==> config.mk <==
export PLATFORM = ihp-sg13g2
export DESIGN_NAME = i2c_codec_responder
export DESIGN_NICKNAME = d
export VERILOG_FILES = /design/src/rtl/i2c_codec_responder.sv
export SDC_FILE = /design/constraint.sdc
export NUM_CORES = 1
export LEC_CHECK = 0
export ABC_AREA = 1
export BUFFER_PORTS_ARGS = -buffer_cell sg13g2_buf_2
export CAP_MARGIN = 20
export CORE_MARGIN = 22
export CORE_UTILIZATION = 50
export DETAILED_ROUTE_END_ITERATION = 7
export HOLD_SLACK_MARGIN = 0.08
export PLACE_DENSITY = 0.74
export SYNTH_ARGS = -nofsm -noshare
export SYNTH_HDL_FRONTEND = slang
export SYNTH_SLANG_ARGS = --single-unit
==> constraint.sdc <==
create_clock -name clk -period 1.2 [get_ports clk]
set_clock_uncertainty 0.1 [all_clocks]
set_input_delay 0.06 -clock clk [delete_from_list [all_inputs] [get_ports clk]]
set_output_delay 0.06 -clock clk [all_outputs]
set_load 0.05 [all_outputs]
==> src/rtl/i2c_codec_responder.sv <==
// Write-only I2C responder for the WM8731 control port: ACKs 3-byte register
// writes and keeps a readable 9-bit register bank with codec reset defaults.
module i2c_codec_responder #(
  parameter logic [6:0]  DEV_ADDR    = 7'h1A,
  parameter int unsigned SYNC_STAGES = 2
) (
  input  logic       clk,
  input  logic       reset,
  input  logic       i2c_sclk,
  input  logic       i2c_sdat_in,
  output logic       sda_pull_low,
  output logic       reg_wr_valid,
  output logic [6:0] reg_addr,
  output logic [8:0] reg_data,
  output logic       bad_addr,
  input  logic [3:0] rd_addr,
  output logic [8:0] rd_data
);

  typedef enum logic [2:0] {IDLE, DEV, ACK_DEV, B1, ACK1, B2, ACK2, IGNORE} state_t;

  localparam logic [8:0] BANK_DEF [10] = '{9'h097, 9'h097, 9'h079, 9'h079, 9'h00A,
                                           9'h008, 9'h09F, 9'h00A, 9'h000, 9'h000};

  logic [SYNC_STAGES-1:0] scl_sync_q, sda_sync_q;
  logic                   scl_prev_q, sda_prev_q;
  logic                   scl_s, sda_s, scl_rise, scl_fall, start_evt, stop_evt;

  state_t      state_q, state_d;
  logic [7:0]  shift_q, shift_d;
  logic [3:0]  cnt_q, cnt_d;
  logic        pull_q, pull_d;
  logic [6:0]  addr_q, addr_d;
  logic        d8_q, d8_d;
  logic        wr_q, wr_d;
  logic        bad_q, bad_d;
  logic [6:0]  raddr_q, raddr_d;
  logic [8:0]  rdata_q, rdata_d;
  logic [8:0]  bank_q [10];
  logic [8:0]  bank_d [10];
  logic [8:0]  commit_data;

  assign scl_s       = scl_sync_q[SYNC_STAGES-1];
  assign sda_s       = sda_sync_q[SYNC_STAGES-1];
  assign scl_rise    = scl_s & ~scl_prev_q;
  assign scl_fall    = ~scl_s & scl_prev_q;
  assign start_evt   = scl_s & scl_prev_q & sda_prev_q & ~sda_s;
  assign stop_evt    = scl_s & scl_prev_q & ~sda_prev_q & sda_s;
  assign commit_data = {d8_q, shift_q};

  always_ff @(posedge clk or negedge reset) begin
    if (!reset) begin
      scl_sync_q <= '1;
      sda_sync_q <= '1;
      scl_prev_q <= 1'b1;
      sda_prev_q <= 1'b1;
      state_q    <= IDLE;
      shift_q    <= '0;
      cnt_q      <= '0;
      pull_q     <= 1'b0;
      addr_q     <= '0;
      d8_q       <= 1'b0;
      wr_q       <= 1'b0;
      bad_q      <= 1'b0;
      raddr_q    <= '0;
      rdata_q    <= '0;
      bank_q     <= BANK_DEF;
    end else begin
      scl_sync_q[0] <= i2c_sclk;
      sda_sync_q[0] <= i2c_sdat_in;
      for (int unsigned i = 1; i < SYNC_STAGES; i++) begin
        scl_sync_q[i] <= scl_sync_q[i-1];
        sda_sync_q[i] <= sda_sync_q[i-1];
      end
      scl_prev_q <= scl_s;
      sda_prev_q <= sda_s;
      state_q    <= state_d;
      shift_q    <= shift_d;
      cnt_q      <= cnt_d;
      pull_q     <= pull_d;
      addr_q     <= addr_d;
      d8_q       <= d8_d;
      wr_q       <= wr_d;
      bad_q      <= bad_d;
      raddr_q    <= raddr_d;
      rdata_q    <= rdata_d;
      bank_q     <= bank_d;
    end
  end

  always_comb begin
    state_d = state_q;
    shift_d = shift_q;
    cnt_d   = cnt_q;
    pull_d  = pull_q;
    addr_d  = addr_q;
    d8_d    = d8_q;
    wr_d    = 1'b0;
    bad_d   = 1'b0;
    raddr_d = raddr_q;
    rdata_d = rdata_q;
    bank_d  = bank_q;
    if (stop_evt) begin
      state_d = IDLE;
      pull_d  = 1'b0;
      cnt_d   = '0;
    end else if (start_evt) begin
      state_d = DEV;
      pull_d  = 1'b0;
      cnt_d   = '0;
    end else begin
      case (state_q)
        DEV, B1, B2: begin
          if (scl_rise && cnt_q < 4'd8) begin
            shift_d = {shift_q[6:0], sda_s};
            cnt_d   = cnt_q + 4'd1;
          end else if (scl_fall && cnt_q == 4'd8) begin
            cnt_d = '0;
            // Byte complete: the ACK (if any) starts on this falling edge.
            if (state_q == DEV) begin
              if (shift_q == {DEV_ADDR, 1'b0}) begin
                state_d = ACK_DEV;
                pull_d  = 1'b1;
              end else begin
                state_d = IGNORE;
              end
            end else if (state_q == B1) begin
              addr_d  = shift_q[7:1];
              d8_d    = shift_q[0];
              state_d = ACK1;
              pull_d  = 1'b1;
            end else begin
              state_d = ACK2;
              pull_d  = 1'b1;
              wr_d    = 1'b1;
              raddr_d = addr_q;
              rdata_d = commit_data;
              if (addr_q < 7'd10) bank_d[addr_q[3:0]] = commit_data;
              else if (addr_q == 7'd15) bank_d = BANK_DEF;
              else bad_d = 1'b1;
            end
          end
        end
        ACK_DEV, ACK1, ACK2: begin
          if (scl_fall) begin
            pull_d = 1'b0;
            cnt_d  = '0;
            state_d = (state_q == ACK_DEV) ? B1 : (state_q == ACK1) ? B2 : IGNORE;
          end
        end
        default: ;
      endcase
    end
  end

  assign sda_pull_low = pull_q;
  assign reg_wr_valid = wr_q;
  assign bad_addr     = bad_q;
  assign reg_addr     = raddr_q;
  assign reg_data     = rdata_q;
  assign rd_data      = (rd_addr < 4'd10) ? bank_q[rd_addr] : '0;

endmodule
After elaboration in Yosys (flattened, before gate mapping)
Cells that the tools add are included.

Flip-flop bits (word level): 138.

Add/sub/neg operators: 1. $lt $le $gt $ge: 6. Equal/unequal tests: 14. Multiplexer cells: 50. Bitwise logic cells: 18. Reduce and logical (&&, ||, !) cells: 14.

Operator list (count): two-way mux 90 bit (2); bitwise mux 90 bit (1); binary-select mux 9 bit (select 4 bit) (1); demux 9 bit (select 4 bit) (1); two-way mux 9 bit (4); two-way mux 3 bit (8); two-way mux 1 bit (23); two-way mux 4 bit (5); AND reduction 7 bit (2); != test 4 bit (second input constant) (3); >= comparator 5 bit (second input constant) (2); != test 5 bit (second input constant) (2); inverter 4 -> 5 bit (2); equality test 3 bit (second input constant) (3); inverter 1 bit (9); equality test 8 x 6 -> 1 bit (second input constant) (1); less-than comparator 4 bit (second input constant) (2); one-hot mux 4 bit (2 select lines) (1); AND reduction 4 bit (2); AND reduction 8 bit (1); AND 1 bit (7); equality test 7 x 4 -> 1 bit (second input constant) (1); less-than comparator 7 x 4 -> 1 bit (second input constant) (1); equality test 3 x 2 -> 1 bit (second input constant) (2); 13 further kinds (17).

Logic depth before layout (Yosys ltp)
Gate-level depths: netlist of run 1.

Depth after elaboration: 10. Gate-level depth with buffers: 12. Mapped depth without buffers: 11.

Worst setup path after synthesis of run 1
Ideal clock, no wire load.

Path kind: register to register. Start point: register cnt_q[0]. End point: register bank_q[82] (netlist name). Setup time: 0.122 ns. Data arrival time: 0.966 ns. Required time: 0.978 ns. Setup slack: 0.012 ns. Stages on the path, launching flop included: 11. Path buffers: 2. Period minus slack after synthesis: 1.188 ns. Cell sequence: dfrbpq_1 -> nor2_2 -> nand3_1 -> inv_2 -> nand2_2 -> nor2_2 -> inv_2 -> buf_8 -> nor2b_1 -> buf_4 -> o21ai_1.

Word-level cells in the longest chain between the ends: 4. Elaborated cells on any way between the ends: 6. Those cells by class: 1 x order compare; 1 x eq/ne; 1 x bitwise; 3 x reduce/logical.

Ends and longest elaborated chain: start, declared (RTL line 31) `logic [3:0] cnt_q, cnt_d;`; start signal, assigned (RTL line 79) `cnt_q <= cnt_d;`; less-than comparator 4 bit (RTL line 114) `if (scl_rise && cnt_q < 4'd8) begin`; logical AND 1 bit (RTL line 114); inverter 1 bit (no source line); AND reduction 8 bit (no source line) *; end signal, assigned (RTL line 87) `bank_q <= bank_d;`; end, declared (RTL line 39) `logic [8:0] bank_q [10];`.

Mark *: on every way between the ends. The rest lies on a longest branch, timed or not. A chain may end at the register's enable or synchronous reset.

Worst setup path after layout of run 1
Start point: register scl_sync_q[1]. End point: register bank_q[42] (netlist name).

Word-level cells in the longest chain between the ends: 5. Elaborated cells on any way between the ends: 14. Those cells by class: 11 x bitwise; 3 x reduce/logical.

Ends and longest elaborated chain: start, declared (RTL line 25) `logic [SYNC_STAGES-1:0] scl_sync_q, sda_sync_q;`; start signal, assigned by index (RTL line 72) `scl_sync_q[i] <= scl_sync_q[i-1];`; AND 1 bit (RTL line 47, 48); AND 1 bit, on equally long branches (2 in a row) (RTL line 48, 47); inverter 1 bit (no source line); AND reduction 8 bit (no source line) *.

Marked as above.

==> flow_metrics.env, run 1 <==
export IMPL_min_path_cells=0
export IMPL_p_sw_mw=2.97
export IMPL_nets=1118
export IMPL_synth_cell_types=27
export IMPL_syn2layout_area_growth_pct=40.5
export IMPL_layout_commonest_cell="buf_1"
export IMPL_outcome="complete, but fails checks"
export IMPL_period_share=1.11
export IMPL_synth_fp_nets=840
export IMPL_row_count=41
export IMPL_p_int_mw=11.3
export IMPL_synth_top_area_frac=0.544
export IMPL_n_fill_cell=1027
export IMPL_route_metal4_wl_um=1930
export IMPL_antennaDiodeCount=0
export IMPL_clkTransAtPathRegs_ns=0.03
export IMPL_setup_viol=106
export IMPL_first_pass_iters=5
export IMPL_setup_slack_ns=-0.136
export IMPL_vias=6704
export IMPL_hpwl_um=19300
export IMPL_drv_fanout=1
export IMPL_critPathTopFamily="simple AND/OR/NAND/NOR gates"
export IMPL_finalHoldViolCount=0
export IMPL_regArea_um2=6780
export IMPL_synth_area_per_cell_um2=14.9
export IMPL_worstRegToRegCells=12
export IMPL_drtIter0Drc=397
export IMPL_grt_usage=0.0907
export IMPL_first_global_vias=6488
export IMPL_cp_slowest_cell="dfrbpq_1"
export IMPL_p_seq_frac=0.463
export IMPL_syn_area_um2=12400
export IMPL_route_metal3_wl_um=11600
export IMPL_finalCriticalPeriod_ns=1.34
export IMPL_yosysSeqAreaShare=0.544
export IMPL_finalPower_mw=14.3
export IMPL_tap_cells=0
export IMPL_antenna_found_initial=0
export IMPL_die_height_um=202
export IMPL_synth_warnings=1
export IMPL_core_um2=24400
export IMPL_power_per_cell_area_nw_per_um2=817
export IMPL_wl_metal2_um=15000
export IMPL_total_leakage_power_nw=600
export IMPL_worstPathMaxFanout=8
export IMPL_die_x_um=202
export IMPL_crit_required_ns=1.35
export IMPL_cts_sinks=138
export IMPL_drv_slew=0
export IMPL_ys_ff_latch=138
export IMPL_grt_pass1_wl_um=43200
export IMPL_fmax_ghz=0.748
export IMPL_multi_input_area_um2=5160
export IMPL_grt_max_degree=17
export IMPL_crit_arrival_ns=1.49
export IMPL_critPathCaptureType="flip-flop"
export IMPL_rsz0062_at_grt="yes"
export IMPL_finish_utilization=0.716
export IMPL_cts_tree="built"
export IMPL_max_stage_delay_ns=0.19
export IMPL_worstPathCellList="inv_2 > nor2_2 > nand3_1 > buf_4 > inv_4 > nand2_2 > nor2_2 > buf_8 > o21ai_1 > buf_8 > nand2_2 > nand2_2"
export IMPL_ctsHtreeMaxLevel=5
export IMPL_ioPinCount=36
export IMPL_crit_top_cell="nand2_2"
export IMPL_drt_wirelength_per_cell_um=25.5
export IMPL_hold_class="flip-flop to flip-flop"
export IMPL_dieArea_um2=40700
export IMPL_ant_nets=0
export IMPL_relSlewSlack=0.900
export IMPL_drcViolationCount=0
export IMPL_clkPwrFrac=0.400
export IMPL_synth_area_leader_cell="dfrbpq_1"
export IMPL_drive_above_1_share=0.319
export IMPL_dp_worst_setup_slack_ns=-0.117
export IMPL_start_util=0.510
export IMPL_p_sw_frac=0.208
export IMPL_p_comb_frac=0.138
export IMPL_clk_latency_ns=0.37
export IMPL_cp_start_kind="flip-flop"
export IMPL_cts_root_buf="buf_8"
export IMPL_grt_overflow=0
export IMPL_port_buffers=35
export IMPL_mostFrequentLayoutCells="buf_1 (133), o21ai_1 (132), dfrbpq_1 (127), nand2_1 (110), inv_1 (96)"
export IMPL_drv_cap=0
export IMPL_hold_ws_ns=0.0952
export IMPL_ir_drop_uv=14500
export IMPL_violations="fanout limit, setup timing"
export IMPL_drt_total_wl_um=28500
export IMPL_netlist_instances=832
export IMPL_cts_path_max_buffers=3
export IMPL_worstSetupPathType="flip-flop to flip-flop"
export IMPL_place_congestion=0.483
export IMPL_vias_per_cell=6.00
export IMPL_numCtsBuffers=49
export IMPL_cp_depth=12
export IMPL_crit_buf_inv=5
export IMPL_synthTopCellsByArea="dfrbpq_1 (54%), nand2_1 (12%), o21ai_1 (9.6%)"
export IMPL_top_layer="Metal5"
export IMPL_tightest_slew_ns=0.250
-- synth_stat cells (all sizes together) --
library cell,n
nand2,201
dfrbpq,138
o21ai,132
inv,109
nand3,55
a21oi,49
nor2,46
buf,39
nor2b,23
nand2b,16
nor3,10
mux2,4
nand4,4
nand3b,2
a22oi,1
and3,1
nor4,1
xnor2,1
-- power groups by stage --
stage                     Combinational, mW  Clock [mW]  Sequential, mW
after detailed placement               1.64           0            6.64
after global placement                 1.62           0            6.63
after global routing                   2.15        5.97            6.61
after CTS                              1.79        5.71            6.59
final                                  1.96        5.71            6.60
after floorplan                       0.786           0            6.63
-- metal layers --
metal,global-route usage,vias to the layer above
Metal1,-,3347
Metal2,0.232,3060
Metal3,0.137,288
Metal4,0.00485,9
Metal5,0,-
-- path summary, 6_finish.rpt --
kind	start	to	slack [ns]
max reg2reg	scl_sync_q[1]$_DFF_PN1_	bank_q[42]$_DFFE_PN0P_	-0.14
min	sda_sync_q[0]$_DFF_PN1_	sda_sync_q[1]$_DFF_PN1_	0.1
max	scl_sync_q[1]$_DFF_PN1_	bank_q[42]$_DFFE_PN0P_	-0.14
min in group asynchronous	reset	bank_q[73]$_DFFE_PN1P_	0.32
max in group asynchronous	reset	bank_q[31]$_DFFE_PN1P_	0.36
min reg2reg	sda_sync_q[0]$_DFF_PN1_	sda_sync_q[1]$_DFF_PN1_	0.1
-- kinds of logic after synthesis --
family,synth area share
compound gates,0.133
buf+inv,0.0790
mux,0.00584
simple gates,0.237
flops,0.544
xor+xnor,0.00117
-- worst reg2reg max path, stage by stage, from the launching register on --
cell	delay, ns
dfrbpq_1	0.19
inv_2	0.04
nor2_2	0.05
nand3_1	0.08
buf_4	0.10
inv_4	0.03
nand2_2	0.07
nor2_2	0.13
buf_8	0.12
o21ai_1	0.10
buf_8	0.13
nand2_2	0.05
nand2_2	0.05
-- area by class of cell --
| cell class | count | share of cell area |
|---|---|---|
| timing repair buffer | 266 | 0.189 |
| clock buffer | 49 | 0.0861 |
| clock inverter | 10 | 0.00312 |
| multi-input combinational | 546 | 0.295 |
| inverter | 109 | 0.0382 |
| sequential | 138 | 0.388 |
-- flip-flops by register name, summed over array words and instances, names as in the netlist --
name,count
sda_sync_q,2
addr_q,7
sda_prev_q,1
shift_q,8
bank_q,90
state_q,3
bad_addr,1
scl_sync_q,2
reg_wr_valid,1
d8_q,1
cnt_q,4
reg_addr,7
scl_prev_q,1
reg_data,9
sda_pull_low,1
-- stage by stage --
step                cells  TNS [ns]  area, um2
floorplan             832         0      12400
global placement     1017     -3.97      14400
detailed placement   1017     -7.15      14400
CTS                  1109     -6.17      16900
global route         1118    -20.24      17500
finish               1118     -9.33      17500
-- timing repair --
| action | CTS | global route |
|---|---|---|
| setup buffers | 30 | 15 |
| gates cloned | 0 | 0 |
| endpoints found under the hold margin | 28 | 0 |
| gates resized for setup | 138 | 84 |
| hold buffers | 5 | 0 |
| setup endpoints to repair | 127 | 134 |
| pin swaps | 45 | 39 |
No activity file was read; power rests on OpenSTA's default activity.
==> run 2, diff against run 1 <==
Settings changed: PLACE_DENSITY 0.74 to 0.72, SLEW_MARGIN set to 40.
Clock period 1.2 ns to 1.3 ns, I/O delays scaled along.
==> flow_metrics.env, run 2 (synthesis results as in run 1) <==
export IMPL_outcome="complete, but fails checks"
export IMPL_finalCriticalPeriod_ns=1.46
export IMPL_nets=1067
export IMPL_start_util=0.510
export IMPL_ant_nets=0
export IMPL_grt_usage=0.0848
export IMPL_largest_register="bank_q"
export IMPL_ioPinCount=36
export IMPL_port_buffers=35
export IMPL_drt_total_wl_um=27300
export IMPL_hold_ws_ns=0.0897
export IMPL_fmax_ghz=0.685
export IMPL_ctsHtreeMaxLevel=5
export IMPL_tightest_slew_ns=0.263
export IMPL_worstPathMaxFanout=4
export IMPL_relSlewSlack=0.895
export IMPL_row_count=41
export IMPL_r2r_setup_slack_ns=-0.16
export IMPL_rsz0062_at_grt="yes"
export IMPL_ir_drop_uv=17100
export IMPL_drive_above_1_share=0.291
export IMPL_r2r_start="scl_sync_q[1]$_DFF_PN1_"
export IMPL_finalPower_mw=13.0
export IMPL_critPathCaptureType="flip-flop"
export IMPL_drcViolationCount=0
export IMPL_drv_cap=0
export IMPL_setup_slack_ns=-0.160
export IMPL_grt_overflow=0
export IMPL_reg2reg_to="bank_q[59]$_DFFE_PN1P_"
export IMPL_dieArea_um2=40700
export IMPL_cts_sinks=138
export IMPL_vias=6427
export IMPL_drtIter0Drc=308
export IMPL_antenna_found_initial=0
export IMPL_drv_slew=0
export IMPL_period_share=1.12
export IMPL_stdcell_count=1067
export IMPL_drv_fanout=1
export IMPL_place_congestion=0.494
export IMPL_numCtsBuffers=49
export IMPL_critPathLaunch="scl_sync_q[1]$_DFF_PN1_"
export IMPL_worstSetupPathType="flip-flop to flip-flop"
export IMPL_finalHoldViolCount=0
export IMPL_placed_cells=965
export IMPL_grt_max_degree=17
export IMPL_cts_root_buf="buf_8"
export IMPL_clk_latency_ns=0.37
export IMPL_dp_worst_setup_slack_ns=-0.0506
export IMPL_cts_tree="built"
export IMPL_clkTransAtPathRegs_ns=0.02
export IMPL_drt_wirelength_per_cell_um=25.6
export IMPL_hold_class="flip-flop to flip-flop"
export IMPL_final_area_um2=16600
export IMPL_vias_per_cell=6.02
export IMPL_first_pass_iters=5
export IMPL_cp_start_kind="flip-flop"
export IMPL_largest_reg_flops=90
export IMPL_finish_utilization=0.680
export IMPL_violations="fanout limit, setup timing"
export IMPL_setup_viol=89
export IMPL_cts_path_max_buffers=3
export IMPL_syn2layout_area_growth_pct=33.5
export IMPL_grt_pass1_wl_um=40300
export IMPL_worstRegToRegCells=12
export IMPL_mostFrequentLayoutCells="o21ai_1 (132), nand2_1 (132), dfrbpq_1 (125), inv_1 (100), buf_1 (96)"
export IMPL_tns_ns=-6.72
export IMPL_antennaDiodeCount=0
export IMPL_crit_required_ns=1.44
export IMPL_crit_arrival_ns=1.60
export IMPL_crit_end="bank_q[59]$_DFFE_PN1P_"
export IMPL_tap_cells=0
export IMPL_power_per_cell_area_nw_per_um2=781
export IMPL_first_global_vias=6161
export IMPL_die_height_um=202
export IMPL_total_leakage_power_nw=627
export IMPL_core_um2=24400
export IMPL_place_area_um2=13800
export IMPL_hpwl_um=19000
export IMPL_die_x_um=202
-- run 2: cell types whose count changed in the layout (fill, tap and decap cells not counted), moves of 4 or more --
cell     change
nand2_1     +22
inv_1        +4
nand2_2     -22
buf_1       -37
buf_8       -11
buf_16       -5
-- run 2: cell type report --
class / count / area [um2]
clock inverters: 10 / 54.4
fillers: 1144 / 7800
multi-input cells: 546 / 5040
repair buffers: 215 / 2580
clock buffers: 49 / 1500
inverters: 109 / 635
flip-flops and latches: 138 / 6780
-- run 2: critical path, cell delays in order (launching register included) --
cell,delay (ns)
dfrbpq_2,0.19
inv_2,0.04
nor2_2,0.07
nand3_1,0.14
buf_4,0.12
inv_4,0.03
nand2_2,0.05
nor2_2,0.12
buf_2,0.12
buf_8,0.08
buf_1,0.08
nand3_1,0.13
o21ai_1,0.06
-- run 2: layer usage --
| metal | up-vias | global-route usage | wire [um] |
|---|---|---|---|
| Metal5 | - | 0 | 20 |
| Metal4 | 5 | 0.000970 | 1420 |
| Metal3 | 227 | 0.133 | 11300 |
| Metal2 | 2941 | 0.215 | 14600 |
| Metal1 | 3254 | - | - |
-- run 2: report_power, final --
group	internal (mW)	switching (mW)
Sequential	5.99	0.116
Combinational	0.613	1.00
Clock	3.67	1.57
-- run 2: timing repair --
action / 4_1_cts / 5_1_grt
setup buffers: 11 / 31
hold endpoints to repair: 29 / 0
pin swaps: 16 / 47
endpoints found under the setup margin: 81 / 133
hold buffers: 5 / 0
gates resized for setup: 42 / 137
-- run 2: worst min-delay path by stage --
stage,startpoint,end,slack [ns],cells past startpoint
floorplan,i2c_sclk,scl_sync_q[0]$_DFF_PN1_,0.02,1
global placement,i2c_sclk,scl_sync_q[0]$_DFF_PN1_,0.07,2
detailed placement,i2c_sdat_in,sda_sync_q[0]$_DFF_PN1_,0.08,2
CTS,sda_sync_q[0]$_DFF_PN1_,sda_sync_q[1]$_DFF_PN1_,0.09,0
global route,sda_sync_q[0]$_DFF_PN1_,sda_sync_q[1]$_DFF_PN1_,0.1,0
finish,sda_sync_q[0]$_DFF_PN1_,sda_sync_q[1]$_DFF_PN1_,0.09,0
==> run 3, diff against run 2 <==
Settings changed: ABC_AREA 1 to not set.
==> flow_metrics.env, run 3 <==
export IMPL_synthTopCellsByArea="dfrbpq_1 (55%), o21ai_1 (9.6%), mux4_1 (5.0%)"
export IMPL_setup_slack_ns=-0.150
export IMPL_fmax_ghz=0.690
export IMPL_ys_ff_latch=138
export IMPL_grt_max_degree=17
export IMPL_synth_warnings=1
export IMPL_synth_cell_types=34
export IMPL_grt_overflow=0
export IMPL_cts_path_max_buffers=3
export IMPL_cts_tree="built"
export IMPL_regArea_um2=6790
export IMPL_drv_fanout=1
export IMPL_layout_commonest_cell="o21ai_1"
export IMPL_rsz0062_at_grt="yes"
export IMPL_dp_worst_setup_slack_ns=-0.0940
export IMPL_place_congestion=0.531
export IMPL_largest_register="bank_q"
export IMPL_drv_slew=0
export IMPL_netlist_instances=666
export IMPL_hpwl_um=19500
export IMPL_synth_compound_area_frac=0.137
export IMPL_outcome="complete, but fails checks"
export IMPL_die_x_um=200
export IMPL_grt_usage=0.0951
export IMPL_ctsHtreeMaxLevel=5
export IMPL_stdcell_count=915
export IMPL_hold_ws_ns=0.0925
export IMPL_hold_class="flip-flop to flip-flop"
export IMPL_setup_viol=92
export IMPL_syn2layout_area_growth_pct=34.0
export IMPL_cts_root_buf="buf_8"
export IMPL_cp_slowest_cell="or4_1"
export IMPL_tightest_slew_ns=0.347
export IMPL_synth_mux_area_frac=0.0947
export IMPL_power_per_cell_area_nw_per_um2=758
export IMPL_numCtsBuffers=49
export IMPL_nets=913
export IMPL_clkTransAtPathRegs_ns=0.02
export IMPL_synth_area_per_cell_um2=18.3
export IMPL_finish_utilization=0.675
export IMPL_die_height_um=200
export IMPL_drtIter0Drc=425
export IMPL_drt_total_wl_um=29300
export IMPL_yosysSeqAreaShare=0.555
export IMPL_tap_cells=0
export IMPL_vias=6082
export IMPL_synth_top_area_frac=0.555
export IMPL_ioPinCount=36
export IMPL_worstPathMaxFanout=6
export IMPL_ys_flop_type="dfrbpq_1"
export IMPL_synth_xor_area_frac=0.00119
export IMPL_drive_above_1_share=0.286
export IMPL_total_leakage_power_nw=647
export IMPL_syn_area_um2=12200
export IMPL_synth_comb_area_leader="simple AND/OR/NAND/NOR gates"
export IMPL_core_um2=24200
export IMPL_n_fill_cell=1023
export IMPL_synth_commonest_cells="dfrbpq_1 (138), o21ai_1 (129), nand2_1 (74)"
export IMPL_clk_latency_ns=0.37
export IMPL_grt_pass1_wl_um=42800
export IMPL_first_global_vias=5955
export IMPL_drcViolationCount=0
export IMPL_row_count=41
export IMPL_finalCriticalPeriod_ns=1.45
export IMPL_period_share=1.12
export IMPL_crit_required_ns=1.42
export IMPL_worstPathCellList="nand2b_2 > or4_1 > buf_1 > nor4_2 > buf_8 > nand2_2 > o21ai_1"
export IMPL_dieArea_um2=40000
export IMPL_cts_sinks=138
export IMPL_drv_cap=0
export IMPL_worstSetupPathType="flip-flop to flip-flop"
export IMPL_drt_wirelength_per_cell_um=32.0
export IMPL_synth_fp_nets=674
export IMPL_synth_simple_area_share=0.143
export IMPL_ir_drop_uv=16300
export IMPL_antennaDiodeCount=0
export IMPL_finalHoldViolCount=0
export IMPL_crit_arrival_ns=1.57
export IMPL_cp_start_kind="flip-flop"
export IMPL_relSlewSlack=0.861
export IMPL_max_stage_delay_ns=0.29
export IMPL_critPathCaptureType="flip-flop"
export IMPL_port_buffers=35
export IMPL_synth_area_leader_cell="dfrbpq_1"
export IMPL_first_pass_iters=4
export IMPL_yosysMostFrequentCell="dfrbpq_1"
export IMPL_antenna_found_initial=0
export IMPL_ant_nets=0
export IMPL_vias_per_cell=6.65
export IMPL_violations="fanout limit, setup timing"
export IMPL_mostFrequentLayoutCells="o21ai_1 (129), dfrbpq_1 (120), buf_1 (119), buf_8 (67), buf_2 (61)"
export IMPL_placed_cells=787
export IMPL_largest_reg_flops=90
export IMPL_start_util=0.504
export IMPL_multi_input_area_um2=4820
[run 3: cell families (layout without fill, tap and decap cells)]
group                     count (synthesis)  in the layout
and+or+nand+nor                         197            197
AOI/OAI and AO/OA                       175            175
muxes                                    46             46
xor gates and xnor gates                  1              1
DFF                                     138            138
buffers and inverters                   109            358
[run 3: layer usage]
layer / GRT usage / wire [um] / vias up
Metal5: 0 / 0 / -
Metal4: 0.00554 / 1880 / 0
Metal3: 0.139 / 11700 / 258
Metal2: 0.249 / 15800 / 2916
Metal1: - / - / 2908
[run 3: layout make-up]
class,instances,area share
clock buffer,51,0.0930
clock inverter,10,0.00333
inverter,53,0.0186
multi-input combinational,419,0.295
sequential,138,0.416
timing repair buffer,244,0.174
[run 3: timing repair]
action / 4_1_cts / 5_1_grt
setup buffers: 34 / 33
resized for setup: 73 / 102
hold buffers: 5 / 0
pin swaps: 55 / 39
setup endpoints to repair: 112 / 131
endpoints found under the hold margin: 29 / 0
[run 3: final timing paths]
| check | depth (start not counted) | endpoint | slack [ns] | startpoint |
|---|---|---|---|---|
| worst max-delay path | 7 | bank_q[40]$_DFFE_PN0P_ | -0.15 | scl_prev_q$_DFF_PN1_ |
| worst min-delay path | 0 | scl_sync_q[1]$_DFF_PN1_ | 0.09 | scl_sync_q[0]$_DFF_PN1_ |
| worst max register to register | 7 | bank_q[40]$_DFFE_PN0P_ | -0.15 | scl_prev_q$_DFF_PN1_ |
| worst min register to register | 0 | scl_sync_q[1]$_DFF_PN1_ | 0.09 | scl_sync_q[0]$_DFF_PN1_ |
| max in group asynchronous | 4 | shift_q[2]$_DFFE_PN0P_ | 0.36 | reset |
| min in group asynchronous | 2 | scl_sync_q[0]$_DFF_PN1_ | 0.25 | reset |
[run 3: worst max-delay path: cells and delay by family (launching register included)]
family | cells | cell delay, ns
flops | 1 | 0.18
buf+inv | 2 | 0.28
compound gates | 1 | 0.07
simple gates | 4 | 0.69
[run 3: stage by stage]
| stage | TNS [ns] | instance area (um2) | total power, mW |
|---|---|---|---|
| 2_1_floorplan | -0.00155 | 12200 | 6.56 |
| 3_3_place_gp | -0.190 | 13300 | 6.99 |
| 3_5_place_dp | -2.66 | 13300 | 7.03 |
| 4_1_cts | -2.16 | 15500 | 12.3 |
| 5_1_grt | -13.15 | 16300 | 12.6 |
| 6_report | -6.19 | 16300 | 12.4 |
[run 3: report_power, final]
part           internal, mW  switching, mW
clock                  3.68           1.60
sequential             5.95         0.0518
combinational         0.322          0.763
total                  9.96           2.41
